==> config.mk <==
export PLATFORM = asap7
export DESIGN_NAME = param_memory
export DESIGN_NICKNAME = d
export VERILOG_FILES = /design/src/rtl/param_memory.sv
export SDC_FILE = /design/constraint.sdc
export NUM_CORES = 2
export LEC_CHECK = 0
export ABC_CLOCK_PERIOD_IN_PS = 1359
export BUFFER_PORTS_ARGS = -buffer_cell BUFx2_ASAP7_75t_R
export CORE_MARGIN = 2.5
export CORE_UTILIZATION = 68
export CORNER = TC
export DETAILED_ROUTE_END_ITERATION = 16
export PLACE_DENSITY = 0.87
export SLEW_MARGIN = 20
export SYNTH_ARGS = -nofsm -noshare
export SYNTH_HDL_FRONTEND = slang
export SYNTH_SLANG_ARGS = --single-unit
==> constraint.sdc <==
# times in ps, capacitances in fF
create_clock -name clk -period 1359 [get_ports clk]
set_input_delay 271.8 -clock clk [delete_from_list [all_inputs] [get_ports clk]]
set_output_delay 271.8 -clock clk [all_outputs]
set_load 0.5 [all_outputs]
==> src/rtl/param_memory.sv <==
// Parametrised single-port synchronous RAM with a registered read and a valid/ready handshake.
// Also provides per-bit write masking, a post-reset clear engine and sticky out-of-range detection.
module param_memory #(
  parameter int    DATA_W         = 8,
  parameter int    ADDR_W         = 8,
  parameter int    DEPTH          = 256,
  parameter string INIT_FILE      = "",
  parameter bit    CLEAR_ON_RESET = 1'b1
) (
  input  logic              clk,
  input  logic              rst_n,
  input  logic              req_valid,
  output logic              req_ready,
  input  logic              req_write,
  input  logic [ADDR_W-1:0] req_addr,
  input  logic [DATA_W-1:0] req_wdata,
  input  logic [DATA_W-1:0] req_wmask,
  output logic              rsp_valid,
  input  logic              rsp_ready,
  output logic [DATA_W-1:0] rsp_rdata,
  output logic              busy,
  output logic              err
);

  localparam int              IDX_W    = (DEPTH > 1) ? $clog2(DEPTH) : 1;
  localparam logic [ADDR_W:0] DEPTH_L  = (ADDR_W+1)'(DEPTH);
  localparam logic [ADDR_W-1:0] LAST_L = ADDR_W'(DEPTH - 1);
  localparam logic [0:0]      ST_CLEAR = 1'b0;
  localparam logic [0:0]      ST_RUN   = 1'b1;
  localparam logic [0:0]      ST_RESET = CLEAR_ON_RESET ? ST_CLEAR : ST_RUN;

  logic [DATA_W-1:0] mem_q [DEPTH];

  logic [0:0]        state_q, state_d;
  logic [ADDR_W-1:0] cnt_q, cnt_d;
  logic              rsp_valid_q, rsp_valid_d;
  logic [DATA_W-1:0] rsp_rdata_q, rsp_rdata_d;
  logic              err_q, err_d;

  logic              in_range_s;
  logic              accept_s;
  logic              mem_we_s;
  logic [IDX_W-1:0]  mem_idx_s;
  logic [DATA_W-1:0] mem_wdata_s;
  logic [DATA_W-1:0] rd_word_s;

  // Handshake, address decode and the single memory write port (clear engine or masked write).
  always_comb begin
    in_range_s = ({1'b0, req_addr} < DEPTH_L);
    // rst_n gates ready so nothing is accepted while reset is held, even when no clear runs.
    req_ready  = rst_n && (state_q == ST_RUN) && (!rsp_valid_q || rsp_ready);
    accept_s   = req_valid && req_ready;
    rd_word_s  = in_range_s ? mem_q[req_addr[IDX_W-1:0]] : {DATA_W{1'b0}};
    if (state_q == ST_CLEAR) begin
      mem_idx_s   = cnt_q[IDX_W-1:0];
      mem_we_s    = rst_n;
      mem_wdata_s = {DATA_W{1'b0}};
    end else begin
      mem_idx_s   = req_addr[IDX_W-1:0];
      mem_we_s    = accept_s && req_write && in_range_s;
      mem_wdata_s = (mem_q[req_addr[IDX_W-1:0]] & ~req_wmask) | (req_wdata & req_wmask);
    end
  end

  // Clear-engine sequencing: walk every word once, then hand over to normal operation.
  always_comb begin
    state_d = state_q;
    cnt_d   = cnt_q;
    case (state_q)
      ST_CLEAR: begin
        if (cnt_q == LAST_L) begin
          state_d = ST_RUN;
          cnt_d   = {ADDR_W{1'b0}};
        end else begin
          state_d = ST_CLEAR;
          cnt_d   = cnt_q + ADDR_W'(1'b1);
        end
      end
      ST_RUN:  state_d = ST_RUN;
      default: state_d = ST_RUN;
    endcase
  end

  // Response slot and sticky error; a new read may replace a response consumed on the same edge.
  always_comb begin
    rsp_rdata_d = rsp_rdata_q;
    err_d       = err_q | (accept_s && !in_range_s);
    if (accept_s && !req_write) begin
      rsp_valid_d = 1'b1;
      rsp_rdata_d = rd_word_s;
    end else if (rsp_valid_q && rsp_ready) begin
      rsp_valid_d = 1'b0;
    end else begin
      rsp_valid_d = rsp_valid_q;
    end
  end

  // Control state registers.
  always_ff @(posedge clk or negedge rst_n) begin
    if (!rst_n) begin
      state_q     <= ST_RESET;
      cnt_q       <= {ADDR_W{1'b0}};
      rsp_valid_q <= 1'b0;
      rsp_rdata_q <= {DATA_W{1'b0}};
      err_q       <= 1'b0;
    end else begin
      state_q     <= state_d;
      cnt_q       <= cnt_d;
      rsp_valid_q <= rsp_valid_d;
      rsp_rdata_q <= rsp_rdata_d;
      err_q       <= err_d;
    end
  end

  // Storage array; deliberately not reset so contents survive reset when no clear is run.
  always_ff @(posedge clk) begin
    if (mem_we_s) begin
      mem_q[mem_idx_s] <= mem_wdata_s;
    end
  end

  assign rsp_valid = rsp_valid_q;
  assign rsp_rdata = rsp_rdata_q;
  assign busy      = (state_q == ST_CLEAR);
  assign err       = err_q;

endmodule

Yosys cells after proc, flatten, opt, wreduce, memory -nomap -nowiden
Memories as Yosys holds them, arrays and structs flattened.
Cells that the tools add are included.
Word-level totals
  memories: 1
  bits of input ports: 29
  memory bits (writable): 2048
  logic and storage cells: 32
  output and inout port bits: 12
  flip-flop bits (word level): 18
Memory list
  mem_q: words 256, width 8, rd ports 1, clocked after Yosys merged registers in 0, write ports 1, line 32  | logic [DATA_W-1:0] mem_q [DEPTH];
Operators by class
  reductions and logical operators: 10
  equality and inequality tests: 1
  $add $sub $neg: 1
  muxes and demuxes: 10
  bitwise logic cells: 5
Operators with widths (number)
  $mux W8: 3
  $and A8 B8 Y8: 2
  $add A8 B1 Y8 const B: 1
  $eq A8 B8 Y1 const B: 1
  $not A8 Y8: 1
  $or A8 B8 Y8: 1
  $logic_and A1 B1 Y1: 6
  $mux W1: 6
  $logic_not A1 Y1: 2
  $pmux W1 S2: 1
  $reduce_bool A2 Y1: 1
  $logic_or A1 B1 Y1: 1
  $not A1 Y1: 1

Depth between registers and ports, before layout
  depth after elaboration: 8
  mapped depth: 16
  mapped depth without buffers: 9

Worst setup path before layout
No wires, ideal clock.
  kind: in2reg
  start point: input req_addr[2]
  end point: memory mem_q[232][7]
  stages: 15
  data required time: 1339.0 ps
  arrival time: 660.4 ps
  library setup time: 20.0 ps
  slack: 678.5 ps
  path buffers: 7
  cell sequence: BUFx3 INVx2 BUFx4f BUFx2 BUFx2 BUFx2 OR3x1 AOI21x1 OA33x2 NOR2x1 AO221x1 AO32x1 BUFx2 BUFx2 OA21x2
Between the ends
  word-level cells in the longest chain between the ends: 4
  elaborated cells on any way between the ends: 5
  classes of those cells: 2 x mux; 2 x bitwise; 1 x memory
Ends and longest elaborated chain
  start: declaration: line 15  | input logic [ADDR_W-1:0] req_addr,
  $mem_v2 Z256 W8
  $and A8 B8 Y8: line 61  | mem_wdata_s = (mem_q[req_addr[IDX_W-1:0]] & ~req_wmask) | (req_wdata & req_wmask);
  $or A8 B8 Y8: line 61
  $mux W8: line 54  | if (state_q == ST_CLEAR) begin
  end: declaration: line 32
Parallel ways exist; a longest one is shown, timed or not.

Worst setup path in the final report
  start point: input req_addr[1]
  end point: memory mem_q[0][6]
Same word-level chain as after synthesis.

==> results_dict.tcl <==
set metrics [dict create \
    critPathCapture "mem_q[0][6]" \
    yosysWarnings 1 \
    min-delay-path-class "flop to flop" \
    htreeDepth 3 \
    p_leak_nw 1480 \
    synthMostInstantiatedCell "NAND2x1" \
    synth_cell_type_count 42 \
    dp.cells 10700 \
    ioPinCount 41 \
    critPathSlowestCell "AND2x2" \
    crit_chain "BUFx8 > AND2x2 > BUFx3 > OA211x2 > OR4x1 > OA211x2 > OR4x1 > AND5x1 > AO21x2 > BUFx10 > OA21x2" \
    fmax_mhz 982 \
    cp_slowest_stage_delay_ps 115 \
    cp-end-kind "flop" \
    internal_power_mw 2.84 \
    yosys_most_used_dff "DFFHQNx1" \
    dieHeight_um 51.0 \
    worst_r2r_path_depth 8 \
    fillCellCount 9766 \
    crit_buf_inv 3 \
    r2r_slack_ps 680 \
    syn_area_sq_um 1440 \
    cts_buffers 103 \
    power_frac_comb 0.067 \
    hold_depth 2 \
    post_cts_resize_count 0 \
    path_class "primary input to flop" \
    synth_commonest_cells "2,539 x NAND2x1, 2,133 x OA21x2, 2,048 x DFFHQNx1" \
    groute.usage.overall 0.153 \
    grt_max_degree 143 \
    grt_pass1_wl_mm 50.9 \
    crit_fanout 142 \
    first_global_vias 87400 \
    cts.sinks 2066 \
    timing.rr.start "state_q" \
    rsz0062_at_grt "no" \
    tns_ps 0 \
    powerDensity_nw_per_um2 2510 \
    clock_latency_ps 114 \
    drc 0 \
    hold_viol 0 \
    vias_per_cell 9.21 \
    drv_cap 0 \
    detail_route.wl_per_cell_um 3.18 \
    postRouteWirelength_mm 34.7 \
    startpoint_type "primary input" \
    slew_headroom -0.345 \
    stdcell_count 10900 \
    syn_to_final_growth_pct 0.617 \
    syn_area_per_cell_sq_um 0.128 \
    synth.area.top_cells "DFFHQNx1 42%, NAND2x1 15%, OA21x2 15%" \
    cts_post_setup_buffers_inserted 0 \
    tightest_slew_ps 430 \
    diodes 0 \
    p_sw_uw 788 \
    p_seq_frac 0.498 \
    switching_share 0.217 \
    async_reset_ff_frac 0.00871 \
    ys_ff_latch 2066 \
    via_count 100000 \
    initial_utilization 0.686 \
    grt_overflow 0 \
    clockPowerShare 0.435 \
    drt_iter0_drc 3085 \
    finClkSkew_ps 16.6 \
    dieArea_sq_um 2600 \
    ir_drop_uv 1530 \
    worst_slack_ps 340 \
    drtAntennaViolNets 0 \
    fp-row-count 169 \
    r2r_end "mem_q[46][2]" \
    place_ws_ps 312 \
    drive_gt1_frac 0.353 \
    cts_tree "done" \
    netlist.area_leader.share 0.415 \
    crit_family "simple AND/OR/NAND/NOR gates" \
    root_buffer "BUFx16f" \
    violations "slew limit" \
    fin_nets 10400 \
    ctsHoldBuffers 0 \
    drt_pass1_iterations 6 \
    cp.arrival_ps 1113 \
    status "finished with violations" \
    slew_violations 100 \
    crit_required_ps 1453 \
    setup_violations 0 \
    synth_seq_area_share 0.420 \
    gp_congestion 0.603 \
    clk_path_buf_depth 3 \
    path_clk_slew_ps 18 \
    syn_inst 11200 \
    period_share 0.750 \
    min_period_ps 1019 \
    die_x_um 51.0 \
    dp_hpwl_mm 20.5 \
    io_buffers 39 \
    crit_cells 11 \
    core_sq_um 2090 \
    startpoint "req_addr[1]" \
    yosysTopAreaCell "DFFHQNx1" \
]
## power by group through the flow
stage          clock network, mW  logic (mW)  registers [mW]
4_1_cts                     1.57       0.236            1.81
3_3_place_gp                   0       0.233            1.87
2_1_floorplan                  0       0.200            1.87
6_report                    1.58       0.241            1.81
5_1_grt                     1.62       0.247            1.80
3_5_place_dp                   0       0.235            1.87
## cells in the final DEF (no fill, tap or decap), types with 4 or more instances in the layout
master          n
AND2x2        244
AND3x1         51
AND4x1         37
AND5x1          7
AO21x1        770
AO221x1        13
AO31x2          6
AO32x1         13
AO32x2          6
AO33x2         13
AOI211x1      118
AOI21x1        43
BUFx10         32
BUFx16f        10
BUFx2          47
BUFx24        116
BUFx3          74
BUFx4f         13
BUFx6f         43
DFFASRHQNx1    18
DFFHQNx1     2048
INVx1         692
INVx3          14
INVx5           6
INVx8           7
NAND2x1      2539
NOR2x1         38
OA211x2       772
OA21x2       2133
OA22x2          4
OA33x2         17
OAI21x1        12
OR2x2         129
OR3x1         166
OR4x1         185
OR5x1           8
TIEHIx1        18
XNOR2x2         4
## logic make-up (layout without fill, tap and decap cells)
family / Yosys count / count (layout) / synth area share
compound gates: 3928 / 3928 / 0.288
xor+xnor: 6 / 6 / 0.000669
buf+inv: 1795 / 1061 / 0.0814
flops: 2066 / 2066 / 0.420
other cells: 2 / 19 / 0.0000609
simple gates: 3405 / 3405 / 0.210
## worst min-delay path: stages, from the launching register on
cell and delay, ps:
DFFHQNx1 53, NAND2x1 11, OA21x2 16
## sequential cells by signal, summed over array words and instances (netlist names)
| register | flops |
|---|---|
| rsp_rdata | 8 |
| rsp_valid | 1 |
| mem_q | 2048 |
| cnt_q | 8 |
| state_q | 1 |
## worst min path at each step
stage                        from            end  slack, ps
floorplan                cnt_q[7]        state_q         61
global route        mem_q[161][4]  mem_q[161][4]         66
detailed placement  mem_q[103][6]  mem_q[103][6]         64
CTS                 mem_q[181][7]  mem_q[181][7]         65
finish              mem_q[175][0]  mem_q[175][0]         65
global placement         cnt_q[7]        state_q         64
## routing by layer
metal / global-route usage / up-vias / routed length (um)
M1: - / 36000 / -
M2: 0.345 / 54900 / 10700
M3: 0.312 / 8846 / 16600
M5: 0.0334 / 19 / 1200
M4: 0.0572 / 680 / 6130
M7: 0 / - / 0
M6: 0 / 0 / 21
## layout make-up
cell class              count  area [sq um]  share of cell area
inverters                 696          30.7              0.0212
repair buffers            178          22.4              0.0155
flip-flops and latches   2066           604               0.418
tie cells                  19         0.831            0.000575
clock inverters            27          3.34             0.00231
well taps                 423          12.3             0.00853
clock buffers             160          56.2              0.0388
multi-input cells        7339           717               0.495
## stage by stage
step	cell area [sq um]	util	hold slack, ps	total power, mW
floorplan	1440	-	61.0	2.06
global placement	1380	0.660	64.1	2.10
detailed placement	1380	0.661	64.4	2.10
CTS	1440	0.689	64.9	3.61
global route	1450	0.691	65.9	3.67
finish	1450	0.691	65.0	3.62
Power figures use the tool's default switching activity.
